`src/rtl/tnn_stream_classifier.sv`:
```
// -----------------------------------------------------------------------------
// tnn_stream_classifier
//
// Streaming ternary neural network classifier. Feature beats arrive one per
// transfer on a valid/ready input. Each beat updates every hidden neuron
// accumulator in parallel using a compile-time ternary weight (+1, -1, 0).
// After the last beat of a sample the block spends one cycle evaluating the
// hidden thresholds and the ternary output neuron. It then holds the 1-bit
// class and a sticky framing-error flag until the consumer takes the result.
//
// Ports
//   clk        in   rising-edge clock
//   rst        in   synchronous active-high reset
//   in_valid   in   feature beat valid
//   in_ready   out  block accepts a beat (ACC state)
//   in_data    in   unsigned feature value, IN_W bits
//   in_last    in   sender end-of-sample marker; only checked, never framing
//   out_valid  out  result valid (HOLD state)
//   out_ready  in   consumer accepts result
//   out_class  out  predicted class
//   out_err    out  framing error seen in the reported sample
// -----------------------------------------------------------------------------
module tnn_stream_classifier #(
    parameter int                        N_FEAT = 6,
    parameter int                        IN_W   = 2,
    parameter int                        N_HID  = 4,
    parameter int                        TH_W   = 8,
    parameter logic [2*N_FEAT*N_HID-1:0] W_HID  = '0,
    parameter logic [N_HID*TH_W-1:0]     TH_HID = '0,
    parameter logic [2*N_HID-1:0]        W_OUT  = '0,
    parameter logic [TH_W-1:0]           TH_OUT = '0
) (
    input  logic            clk,
    input  logic            rst,
    input  logic            in_valid,
    output logic            in_ready,
    input  logic [IN_W-1:0] in_data,
    input  logic            in_last,
    output logic            out_valid,
    input  logic            out_ready,
    output logic            out_class,
    output logic            out_err
);

    localparam int CNT_W  = $clog2(N_FEAT);
    // Accumulator magnitude is at most N_FEAT*(2^IN_W-1); this width holds it.
    localparam int AW     = IN_W + $clog2(N_FEAT) + 2;
    // Common width for comparing an accumulator against its threshold.
    localparam int CW     = (AW > TH_W) ? AW : TH_W;
    // Output sum spans -N_HID..+N_HID; widen to hold TH_OUT as well.
    localparam int SW_MIN = $clog2(N_HID + 1) + 1;
    localparam int SW     = (SW_MIN > TH_W) ? SW_MIN : TH_W;

    typedef enum logic [1:0] {
        ST_ACC,
        ST_EVAL,
        ST_HOLD
    } state_t;

    state_t                r_state;
    state_t                w_state_nxt;
    logic [CNT_W-1:0]      r_cnt;
    logic signed [AW-1:0]  r_acc [N_HID];
    logic                  r_err;
    logic                  r_out_class;
    logic                  r_out_err;

    logic                  w_beat;
    logic                  w_res;
    logic                  w_is_last;
    logic                  w_frame_err;
    logic signed [AW-1:0]  w_feat;
    logic signed [AW-1:0]  w_acc_nxt [N_HID];
    logic signed [CW-1:0]  w_acc_ext;
    logic signed [CW-1:0]  w_th_ext;
    logic signed [SW-1:0]  w_sum;
    logic                  w_class;

    assign w_beat      = in_valid && (r_state == ST_ACC);
    assign w_res       = out_ready && (r_state == ST_HOLD);
    assign w_is_last   = (r_cnt == CNT_W'(N_FEAT - 1));
    // in_last must be set on exactly the final beat of the sample.
    assign w_frame_err = (in_last != w_is_last);
    assign w_feat      = $signed({{(AW - IN_W){1'b0}}, in_data});

    // NOTE: every signal written in always_comb gets a default first, so no
    // path leaves it unassigned and no latch is inferred.
    always_comb begin
        w_state_nxt = r_state;
        in_ready    = 1'b0;
        out_valid   = 1'b0;
        case (r_state)
            ST_ACC: begin
                in_ready = 1'b1;
                if (w_beat && w_is_last) w_state_nxt = ST_EVAL;
            end
            ST_EVAL: w_state_nxt = ST_HOLD;
            ST_HOLD: begin
                out_valid = 1'b1;
                if (out_ready) w_state_nxt = ST_ACC;
            end
            default: w_state_nxt = ST_ACC;
        endcase
    end

    // Per-neuron accumulate: the weight is chosen by the current beat index.
    always_comb begin
        for (int j = 0; j < N_HID; j++) begin
            w_acc_nxt[j] = r_acc[j];
            for (int i = 0; i < N_FEAT; i++) begin
                if (r_cnt == CNT_W'(i)) begin
                    case (W_HID[2*(j*N_FEAT+i) +: 2])
                        2'b01:   w_acc_nxt[j] = r_acc[j] + w_feat;
                        2'b11:   w_acc_nxt[j] = r_acc[j] - w_feat;
                        default: w_acc_nxt[j] = r_acc[j];
                    endcase
                end
            end
        end
    end

    // Hidden activations and ternary output neuron, all signed.
    always_comb begin
        w_sum     = '0;
        w_acc_ext = '0;
        w_th_ext  = '0;
        for (int j = 0; j < N_HID; j++) begin
            w_acc_ext = CW'(r_acc[j]);
            w_th_ext  = CW'($signed(TH_HID[j*TH_W +: TH_W]));
            if (w_acc_ext >= w_th_ext) begin
                case (W_OUT[2*j +: 2])
                    2'b01:   w_sum = w_sum + SW'(1);
                    2'b11:   w_sum = w_sum - SW'(1);
                    default: w_sum = w_sum;
                endcase
            end
        end
        w_class = (w_sum >= SW'($signed(TH_OUT)));
    end

    // NOTE: sequential state uses non-blocking assignments only, so every
    // register samples pre-edge values regardless of statement order.
    always_ff @(posedge clk) begin
        if (rst) begin
            r_state     <= ST_ACC;
            r_cnt       <= '0;
            // NOTE: the accumulators are plain flops, not RAM, and must start
            // each sample at zero, so they are reset along with the control.
            for (int j = 0; j < N_HID; j++) r_acc[j] <= '0;
            r_err       <= 1'b0;
            r_out_class <= 1'b0;
            r_out_err   <= 1'b0;
        end else begin
            r_state <= w_state_nxt;
            if (w_beat) begin
                r_cnt <= w_is_last ? '0 : r_cnt + CNT_W'(1);
                for (int j = 0; j < N_HID; j++) r_acc[j] <= w_acc_nxt[j];
                r_err <= r_err | w_frame_err;
            end
            if (r_state == ST_EVAL) begin
                r_out_class <= w_class;
                r_out_err   <= r_err;
            end
            // Result taken: start the next sample from a clean slate.
            if (w_res) begin
                for (int j = 0; j < N_HID; j++) r_acc[j] <= '0;
                r_err <= 1'b0;
            end
        end
    end

    assign out_class = r_out_class;
    assign out_err   = r_out_err;

endmodule

```
`config.mk`:
```
export PLATFORM = asap7
export DESIGN_NAME = tnn_stream_classifier
export DESIGN_NICKNAME = d
export VERILOG_FILES = /design/src/rtl/tnn_stream_classifier.sv
export SDC_FILE = /design/constraint.sdc
export NUM_CORES = 1
export LEC_CHECK = 0
export ABC_CLOCK_PERIOD_IN_PS = 410
export BUFFER_PORTS_ARGS = -buffer_cell BUFx4_ASAP7_75t_R
export CAP_MARGIN = 40
export CORE_UTILIZATION = 32
export CORNER = WC
export CTS_CLUSTER_SIZE = 8
export DETAILED_ROUTE_END_ITERATION = 10
export GPL_TIMING_DRIVEN = 0
export PLACE_DENSITY = 0.59
export SYNTH_ARGS = -nofsm -noshare
export SYNTH_HDL_FRONTEND = slang
export SYNTH_SLANG_ARGS = --single-unit
export TNS_END_PERCENT = 1
```
`constraint.sdc`:
```
# times in ps, capacitances in fF
create_clock -name clk -period 410 [get_ports clk]
set_clock_uncertainty 15 [all_clocks]
set_input_delay 123 -clock clk [delete_from_list [all_inputs] [get_ports clk]]
set_output_delay 123 -clock clk [all_outputs]
set_load 1 [all_outputs]
```
# Yosys cells after proc, flatten, opt, wreduce, memory -nomap -nowiden
# Cells that the tools add are included.
[op_classes] bitwise_logic=1 add_sub_neg=1 n_mux=6 n_reduce_logical=6 n_eq_ne=6
[op_table] operator="2-bit one-hot mux with 3 select lines" count=1
[op_table] operator="2-bit 2-to-1 mux" count=2
[op_table] operator="3-bit by 1-bit adder with 3-bit output (second input constant)" count=1
[op_table] operator="3-bit equality test (second input constant)" count=1
[op_table] operator="1-bit logical AND" count=3
[op_table] operator="3-bit 2-to-1 mux" count=1
[op_table] operator="2-bit by 1-bit equality test with 1-bit output (second input constant)" count=1
[op_table] operator="2-bit equality test (second input constant)" count=1
[op_table] operator="2-bit logical NOT" count=1
[op_table] operator="1-bit 2-to-1 mux" count=2
[op_table] operator="2-bit by 1-bit inequality test with 1-bit output (second input constant)" count=1
[op_table] operator="2-bit inequality test (second input constant)" count=1
[op_table] operator="2-bit AND reduction" count=1
[op_table] operator="2-bit OR reduction" count=1
[op_table] operator="1-bit inequality test" count=1
[op_table] operator="1-bit bitwise OR" count=1
[word_totals] out_inout_bits=4 input_bits=7 regBits=8 elab_cells=25

# Longest topological paths before layout
# Gate-level depths: netlist of run 1.
[logic_depth] depth_word=5 depth_mapped=3 ltp_nobuf=3

# Least setup slack after synthesis of run 1
# No wires, ideal clock.
[synth_timing] path_type="register -> output" start="register r_state[1]" end="output out_valid" required_ps=272.0 stages_incl_launch_ff=3 slack_ps=93.8 arrival_time_ps=178.2 path_buffers=0 path_cell_list="DFFHQNx1 INVx1 AND2x2"
[synth_via] elab_chain_cells=2
[synth_rtl] element="from (decl)" line="60" text="state_t r_state;"
[synth_rtl] element="from (signal assigned)" line="154" text="r_state <= w_state_nxt;"
[synth_rtl] element="2-bit equality test" line="92" text="case (r_state)"
[synth_rtl] element="1-bit 2-to-1 mux" line="92"
[synth_rtl] element="to (decl)" line="39" text="output logic out_valid,"
# No other way between the ends.

# Final worst setup path of run 1
[layout_timing] start="register r_state[0]" end="output out_valid"
# The elaborated chain is that of the path after synthesis.

==> impl_results.md, run 1 <==
* Busiest grt layer: M2
* Cell row count at 15
* Nets@finish at 60
* Total GRT Usage at 0.03372
* P_int at 0.00002715 W
* Final Max Tran Viols at 0
* Worst slew pin tran at 94.36 ps
* Sw frac at 0.2418
* CTS Sinks at 8
* Fraction of layout cells with a size suffix above 1 at 0.4510
* Synth warn at 1
* Detail Route Antenna Nets at 0
* VDD IR-drop max at 938.1 uV
* Avg Inst Size Synth at 0.1458 um^2
* I/O Pins at 11
* CTS tree: done
* Setup WS post-layout at 11.91 ps
* Commonest non-fill, non-tap cells in the layout: DFFHQNx1 (8), BUFx4 (7), INVx1 (6)
* DRC errors left at 0
* Setup TNS at 0 ps
* Critical Path AT at 260 ps
* Maxcap violations at 0
* Largest net degree at the start of global routing at 11
* Hold WC Path Type: reg -> reg
* Gp weighted congestion at 0.4782
* Slew HR at 0.7051
* Initial DRC count at 0
* RSZ-0062 raised after global routing: false
* Clk root buf: BUFx2
* Clock latency on the worst-skew pair at 55 ps
* # diodes at 0
* Layout area overhead at 32.25%
* Initial Utilization at 0.3419
* Pre-CTS WS at 49.23 ps
* Post-layout min period at 398.1 ps
* Fin crit share at 0.9710
* Vias in the first global route at 389
* Htree depth at 1
* Hold slack at 64.34 ps
* Final instance count without filler cells at 81
* Routed WL at 90 um
* Mapped Cells at 40
* Worst-path maximum fanout at 5
* Total number of vias at 404
* Fin. Hold Viols at 0
* Yosys reg bits at 8
* Net Sw Power at 0.000008689 W
* Placed cell count at 77
* Worst path bufs/invs at 1
* Die width at 6.269 um
* Drt pass-1 iters at 1
* Asr flop ratio synth at 0
* Critical Path, Cell by Cell: AND2x2 > BUFx4
* Req. time, crit path at 272 ps
* Total clock buffers created by CTS at 3
* Port Buffers at 7
* Routed len/inst at 1.111 um
* Drt via density at 4.988
* Die height at 6.269 um
* Hold Buf Count CTS at 0
* GR Util M3 at 0.04741
* Crit path max-delay family: flip-flops
* Post-synth design cell area at 5.832 um^2
* Status: completed
* Clock transition at path regs at 25 ps
* # setup viols final at 0
* Pleak at 94.55 nW
* Clock Power Share at 0.331
* Fmax at 2.512 GHz
* CP max stage delay at 113 ps
* Seq/Total Area, Yosys at 0.4000
* CTS Buffer Depth at 2
* Global-route wire length before repair at 149 um
* Comb pwr share at 0.118
* Die ar. at 39.30 um^2
* CORE AREA at 17.06 um^2
* Power density over cell area at 4659 mW/mm^2
* Syn_nets at 47
* Fillcell total at 97
* CP max stage cell: DFFHQNx1
* CP Capture Type: output pin
* Ys flop type: DFFHQNx1
* HPWL after DPL at 67.10 um
* GRT Residual Overflow at 0
* Power Total at 0.00003593 W
* Commonest non-fill, non-tap cell in the layout: DFFHQNx1
* Setup CP Type: reg -> out
* GRT M4 Usage at 0.02408
* CP startpoint kind: flop
* M2 GRT Util at 0.07588
* Part of the power in registers at 0.552
* Netlist cell types at 20
## metal layers
metal | part of all wire | routed length, um
M2 | 0.48 | 43
M3 | 0.37 | 33
M4 | 0.078 | 7
M5 | 0.067 | 6
M6 | 0 | 0
M7 | 0 | 0
## through the flow
| step | instance area, um^2 | util |
|---|---|---|
| after floorplan | 5.832 | - |
| after global placement | 7.421 | 0.4350 |
| after detailed placement | 7.421 | 0.4350 |
| after CTS | 7.713 | 0.4521 |
| after global routing | 7.713 | 0.4521 |
| final | 7.713 | 0.4521 |
## worst paths after layout
path         startpoint        end  slack [ps]  depth (start not counted)
min reg2reg   out_class  out_class          64                          1
max reg2reg  r_state[1]   r_cnt[1]         108                          4
min           out_class  out_class          64                          1
max          r_state[0]  out_valid          12                          2
## power by group through the flow
stage | logic, W | clock network, W | registers (W)
floorplan | 0.00000316 | 0 | 0.0000203
global placement | 0.00000424 | 0 | 0.0000204
detailed placement | 0.00000421 | 0 | 0.0000204
CTS | 0.00000424 | 0.0000123 | 0.0000198
global route | 0.00000444 | 0.0000128 | 0.0000199
finish | 0.00000423 | 0.0000119 | 0.0000198
## registers in the layout, summed over array words and instances, names as in the netlist
signal / cells
out_class: 1
out_err: 1
r_cnt: 3
r_err: 1
r_state: 2
## cells by family (layout without fill, tap and decap cells)
logic type / Yosys count / count (layout) / synth area share
flip-flops: 8 / 8 / 0.4000
AND/OR/NAND/NOR: 14 / 14 / 0.2600
buffers and inverters: 8 / 19 / 0.07000
AO/OA/AOI/OAI: 9 / 9 / 0.2425
XOR/XNOR: 1 / 1 / 0.02750
## final cells by class
type                    count  area, um^2  share of cell area
well taps                  30      0.8748              0.1134
multi-input cells          24       3.091              0.4008
inverters                   7      0.3208             0.04159
clock buffers               3      0.2187             0.02836
repair buffers              8      0.7873              0.1021
plain buffers               1     0.08748             0.01134
flip-flops and latches      8       2.333              0.3025
## Yosys cell counts, types with 2 or more instances
cell type	count	share of area
OR2x2	3	0.045
DFFHQNx1	8	0.40
OR5x1	2	0.040
AND2x2	2	0.030
INVx1	6	0.045
OAI21x1	3	0.060
AOI21x1	2	0.040
NOR2x1	2	0.030
## what timing repair did
item	in CTS	in global routing
setup buffers	1	0
setup endpoints to repair	1	0
hold endpoints to repair	0	0
gates resized for setup	0	0
Note: power is estimated with default switching activity, not from simulation.
==> run 2: changes to the inputs <==
--- a/config.mk
+++ b/config.mk
@@ -14,6 +14,8 @@
 export DETAILED_ROUTE_END_ITERATION = 10
 export GPL_TIMING_DRIVEN = 0
 export PLACE_DENSITY = 0.59
+export SETUP_SLACK_MARGIN = 15.0
+export SLEW_MARGIN = 20
 export SYNTH_ARGS = -nofsm -noshare
 export SYNTH_HDL_FRONTEND = slang
 export SYNTH_SLANG_ARGS = --single-unit
==> run 2 against run 1 <==
Core utilization increased by 0.43 points. Global-route usage unchanged. Worst hold slack about the same. Flip-flop and latch count unchanged. Register-to-register slack about the same. Non-clock buffer count increased by 1. Fmax increased by 5.6%. Clock power about the same. Highest routed layer unchanged.
==> impl_results.md, run 2 (synthesis gave the netlist of run 1 again) <==
* Status: completed
* Slew HR at 0.7817 (+0.07657)
* Hold slack at 64.34 ps (+0.006800 ps)
* Leading registers by flop count: r_cnt x3, r_state x2
* HPWL after DPL at 67.10 um (unchanged)
* Initial DRC count at 0 (unchanged)
* Placed Area at 7.421 um^2 (unchanged)
* Die height at 6.269 um (unchanged)
* Clk root buf: BUFx2
* CP Capture Type: output pin
* Fin. Hold Viols at 0 (unchanged)
* Largest net degree at the start of global routing at 11 (unchanged)
* Clock latency on the worst-skew pair at 55 ps (about the same)
* GRT Residual Overflow at 0 (unchanged)
* I/O Pins at 11 (unchanged)
* Clock transition at path regs at 25 ps (about the same)
* Post-route cell area at 7.786 um^2 (+0.95%)
* Net Sw Power at 0.000008695 W (about the same)
* CORE AREA at 17.06 um^2 (unchanged)
* Fin crit share at 0.9198 (-0.05118)
* VDD IR-drop max at 938.1 uV (about the same)
* R2R setup slack at 109 ps (about the same)
* Global-route wire length before repair at 149 um (unchanged)
* Pleak at 96.10 nW (+1.6%)
* Routed len/inst at 1.110 um (-0.12%)
* Multi-input gate area at 3.091 um^2 (unchanged)
* Reg2reg start: r_state[0]
* Power density over cell area at 4617 mW/mm^2 (-0.91%)
* Clock Power Share at 0.330 (about the same)
* Reg area at 2.333 um^2 (unchanged)
* Die ar. at 39.30 um^2 (unchanged)
* R2R depth at 4 (unchanged)
* Power Total at 0.00003594 W (about the same)
* Comb pwr share at 0.118 (about the same)
* Commonest non-fill, non-tap cells in the layout: DFFHQNx1 (8), BUFx4 (7), INVx1 (6)
* CP startpoint kind: flop
* Maxcap violations at 0 (unchanged)
* Post-layout min period at 377.1 ps (-20.98 ps)
* Detail Route Antenna Nets at 0 (unchanged)
* Final Max Tran Viols at 0 (unchanged)
* Critical Path AT at 239 ps (-21 ps)
* Total clock buffers created by CTS at 3 (unchanged)
* Total number of vias at 405 (+0.25%)
* Sw frac at 0.2419 (about the same)
* DRC errors left at 0 (unchanged)
* Max reg flops at 3 (unchanged)
* Gp weighted congestion at 0.4782 (unchanged)
* Worst setup path end: out_valid
* Hold path start: out_class
* Total GRT Usage at 0.03372 (unchanged)
* CTS Sinks at 8 (unchanged)
* Fmax at 2.652 GHz (+5.6%)
* CTS Buffer Depth at 2 (unchanged)
* Worst-path maximum fanout at 3 (-2)
* Layout area overhead at 33.50%
* Initial Utilization at 0.3419 (unchanged)
* RSZ-0062 raised after global routing: false
* Htree depth at 1 (unchanged)
* R2R Path End: r_cnt[1]
* Cell row count at 15 (unchanged)
* Fillcell total at 95 (-2.1%)
* Port Buffers at 7 (unchanged)
* Hold Buf Count CTS at 0 (unchanged)
* Setup CP Type: reg -> out
* Nets@finish at 61 (+1.7%)
* Drt pass-1 iters at 1 (unchanged)
* Hold WC Path Type: reg -> reg
* # setup viols final at 0 (unchanged)
* Commonest non-fill, non-tap cell in the layout: DFFHQNx1
* Vias in the first global route at 392 (+0.77%)
* Die width at 6.269 um (unchanged)
* Part of the power in registers at 0.551 (about the same)
* # diodes at 0 (unchanged)
* Final Core Density at 0.4564 (+0.004273)
* Fraction of layout cells with a size suffix above 1 at 0.4615 (+0.01056)
* Drt via density at 4.939 (-0.98%)
* Routed WL at 91 um (+1.1%)
* Largest Register: r_cnt
* CTS tree: done
* CP Launch Point: r_state[1]
* Worst slew pin tran at 69.85 ps (-24.50 ps)
* Req. time, crit path at 272 ps (about the same)
* P_int at 0.00002715 W (about the same)
* Setup TNS at 0 ps (unchanged)
-- run 2: cell types whose count changed in the layout (fill, tap and decap cells not counted) --
cell | previous run | this run
BUFx2 | 4 | 5
-- run 2: power groups by stage --
stage          sequential [W]   clock, W  combinational [W]
3_5_place_dp        0.0000204          0         0.00000421
2_1_floorplan       0.0000203          0         0.00000316
4_1_cts             0.0000198  0.0000123         0.00000425
5_1_grt             0.0000199  0.0000128         0.00000445
6_report            0.0000198  0.0000119         0.00000425
3_3_place_gp        0.0000204          0         0.00000424
-- run 2: how the worst min path moves through the flow --
stage / end / cells after the start
floorplan: out_class / 1
global placement: out_class / 1
detailed placement: out_class / 1
CTS: out_class / 1
global route: out_class / 1
finish: out_class / 1
-- run 2: metal layers --
layer,GRT usage,vias to the layer above,share of wire,wire length (um)
M4,0.02408,10,0.066,6
M1,-,160,-,-
M7,0,-,0,0
M6,0,0,0,0
M3,0.04741,18,0.37,34
M5,0.02350,0,0.066,6
M2,0.07588,217,0.47,43
-- run 2: timing repair --
| item | in CTS | in global routing |
|---|---|---|
| setup endpoints to repair | 2 | 0 |
| setup buffers | 2 | 0 |
| gates resized for setup | 0 | 0 |
-- run 2: critical path, cell delays in order (launching register included) --
cell	delay, ps
DFFHQNx1	87
INVx1	25
AND2x2	33
BUFx4	39
-- run 2: cell type report --
cell class                 instances  share of cell area
timing repair buffer               9              0.1105
inverter                           7             0.04120
multi-input combinational         24              0.3970
sequential                         8              0.2996
buffer                             1             0.01124
clock buffer                       3             0.02809
tap                               30              0.1124
-- run 2: stage by stage --
step,setup WS (ps),std cells
2_1_floorplan,93.82,40
3_3_place_gp,49.19,77
3_5_place_dp,49.23,77
4_1_cts,30.85,82
5_1_grt,23.89,82
6_report,32.89,82
==> run 3: changes to the inputs <==
--- a/config.mk
+++ b/config.mk
@@ -8,12 +8,14 @@
 export ABC_CLOCK_PERIOD_IN_PS = 410
 export BUFFER_PORTS_ARGS = -buffer_cell BUFx4_ASAP7_75t_R
 export CAP_MARGIN = 40
+export CELL_PAD_IN_SITES_DETAIL_PLACEMENT = 0
+export CELL_PAD_IN_SITES_GLOBAL_PLACEMENT = 1
 export CORE_UTILIZATION = 32
 export CORNER = WC
 export CTS_CLUSTER_SIZE = 8
 export DETAILED_ROUTE_END_ITERATION = 10
 export GPL_TIMING_DRIVEN = 0
-export PLACE_DENSITY = 0.59
+export PLACE_DENSITY = 0.69
 export SETUP_SLACK_MARGIN = 15.0
 export SLEW_MARGIN = 20
 export SYNTH_ARGS = -nofsm -noshare
==> run 3 against run 2 <==
Clock power fell by 4%. Via count down 8.9%. Largest power group unchanged. Largest cell class unchanged. Global-route usage up 0.078 points. Critical path type unchanged. Critical endpoint unchanged. Final cell count increased by 1.2%. Routed wire length is 2.2% lower.
==> impl_results.md, run 3 (synthesis gave the netlist of run 1 again) <==
* Die height at 6.269 um (unchanged)
* # setup viols final at 0 (unchanged)
* CTS Sinks at 8 (unchanged)
* Setup TNS at 0 ps (unchanged)
* Comb pwr share at 0.120 (+0.002)
* Total clock buffers created by CTS at 3 (unchanged)
* Drt via density at 4.446 (-10%)
* Worst-path maximum fanout at 4 (+1)
* CTS Buffer Depth at 2 (unchanged)
* Largest Register: r_cnt
* R2R setup slack at 114 ps (+5 ps)
* Routed WL at 89 um (-2.2%)
* Setup CP Type: reg -> out
* Fmax at 2.610 GHz (-1.6%)
* CP Launch Point: r_state[1]
* CP Capture Type: output pin
* Pre-CTS WS at 50.00 ps (+0.7715 ps)
* Die width at 6.269 um (unchanged)
* Net Sw Power at 0.000008316 W (-4.4%)
* P_int at 0.00002716 W (about the same)
* HPWL after DPL at 74 um (+10%)
* Hold WC Path Type: reg -> reg
* Die ar. at 39.30 um^2 (unchanged)
* Maxcap violations at 0 (unchanged)
* Clock transition at path regs at 23 ps (-2 ps)
* Largest net degree at the start of global routing at 11 (unchanged)
* Clk root buf: BUFx2
* Final Max Tran Viols at 0 (unchanged)
* Post-layout min period at 383.2 ps (+6.052 ps)
* Pleak at 97.64 nW (+1.6%)
* Total GRT Usage at 0.03450 (+0.0007821)
* Nets@finish at 62 (+1.6%)
* CORE AREA at 17.06 um^2 (unchanged)
* Commonest non-fill, non-tap cell in the layout: DFFHQNx1
* Clock Power Share at 0.322 (-0.008)
* R2R depth at 4 (unchanged)
* Cell row count at 15 (unchanged)
* # diodes at 0 (unchanged)
* Gp weighted congestion at 0.4583 (-4.2%)
* Req. time, crit path at 272 ps (about the same)
* Drt pass-1 iters at 2 (+1)
* R2R Path End: r_cnt[1]
* DRC errors left at 0 (unchanged)
* Worst setup path end: out_valid
* Total number of vias at 369 (-8.9%)
* Port Buffers at 7 (unchanged)
* CTS tree: done
* CTS-repair resized insts at 0 (unchanged)
* Status: completed
* Reg2reg start: r_state[0]
* Fin crit share at 0.9345 (+0.01476)
* Hold Buf Count CTS at 0 (unchanged)
* GRT Residual Overflow at 0 (unchanged)
* Layout area overhead at 34.75%
* Fraction of layout cells with a size suffix above 1 at 0.4717 (+0.01016)
* Critical Path AT at 245 ps (+6 ps)
* Detail Route Antenna Nets at 0 (unchanged)
* Htree depth at 1 (unchanged)
* Leading registers by flop count: r_cnt x3, r_state x2
* Slew HR at 0.7773 (-0.004361)
* Sw frac at 0.2338 (-0.008142)
* Part of the power in registers at 0.558 (+0.007)
* VDD IR-drop max at 910.4 uV (-2.9%)
* RSZ-0062 raised after global routing: false
* Initial Utilization at 0.3419 (unchanged)
* Power density over cell area at 4527 mW/mm^2 (-1.9%)
* Setup Fix Bufs, Post-CTS at 3 (+1)
* Clock latency on the worst-skew pair at 54 ps (about the same)
* Hold Path Stages at 1 (unchanged)
* Global-route wire length before repair at 158 um (+6.0%)
* Routed len/inst at 1.072 um (-3.4%)
* Setup WS post-layout at 26.84 ps (-6.052 ps)
* Worst slew pin tran at 71.25 ps (+1.396 ps)
* Fin. Hold Viols at 0 (unchanged)
* Vias in the first global route at 389 (-0.77%)
* Commonest non-fill, non-tap cells in the layout: DFFHQNx1 (8), BUFx4 (7), INVx1 (6), BUFx2 (6)
* CP startpoint kind: flop
* Max reg flops at 3 (unchanged)
* I/O Pins at 11 (unchanged)
* Initial DRC count at 1 (+1)
==> run 3: cell type report <==
cell class / count / area (um^2)
clock buffer: 3 / 0.2187
inverter: 7 / 0.3208
buffer: 1 / 0.08748
sequential: 8 / 2.333
tap: 30 / 0.8748
multi-input combinational: 24 / 3.091
fill: 90 / 9.200
timing repair buffer: 10 / 0.9331
==> run 3: worst max-delay path: stages, from the launching register on <==
cell,delay [ps]
DFFHQNx1,90
INVx1,28
AND2x2,35
BUFx4,39
==> run 3: metal layers <==
layer	GRT usage	routed length, um	up-vias
M7	0	0	-
M6	0	0	0
M3	0.06673	44	17
M1	-	-	162
M5	0.02233	6	0
M4	0.01950	7	9
M2	0.06218	30	181
==> run 3: how the worst min path moves through the flow <==
stage | endpoint | start | slack (ps)
4_1_cts | out_class | out_class | 66
2_1_floorplan | out_class | out_class | 61
6_report | out_class | out_class | 66
5_1_grt | out_class | out_class | 71
3_5_place_dp | out_class | out_class | 66
3_3_place_gp | out_class | out_class | 63
==> run 3: per-stage QoR <==
| step | power, W | util | instances | area [um^2] | hold WS (ps) |
|---|---|---|---|---|---|
| after global placement | 0.00002456 | 0.4350 | 77 | 7.421 | 63.22 |
| final | 0.00003557 | 0.4607 | 83 | 7.859 | 65.53 |
| after detailed placement | 0.00002471 | 0.4350 | 77 | 7.421 | 65.88 |
| after floorplan | 0.00002351 | - | 40 | 5.832 | 61.16 |
| after CTS | 0.00003593 | 0.4607 | 83 | 7.859 | 66.05 |
| after global routing | 0.00003671 | 0.4607 | 83 | 7.859 | 70.94 |
==> run 3: power groups by stage <==
stage / sequential, W / clock [W] / combinational [W]
finish: 0.0000199 / 0.0000114 / 0.00000428
global route: 0.0000199 / 0.0000124 / 0.00000447
CTS: 0.0000198 / 0.0000118 / 0.00000431
detailed placement: 0.0000205 / 0 / 0.00000426
global placement: 0.0000204 / 0 / 0.00000416
floorplan: 0.0000203 / 0 / 0.00000316
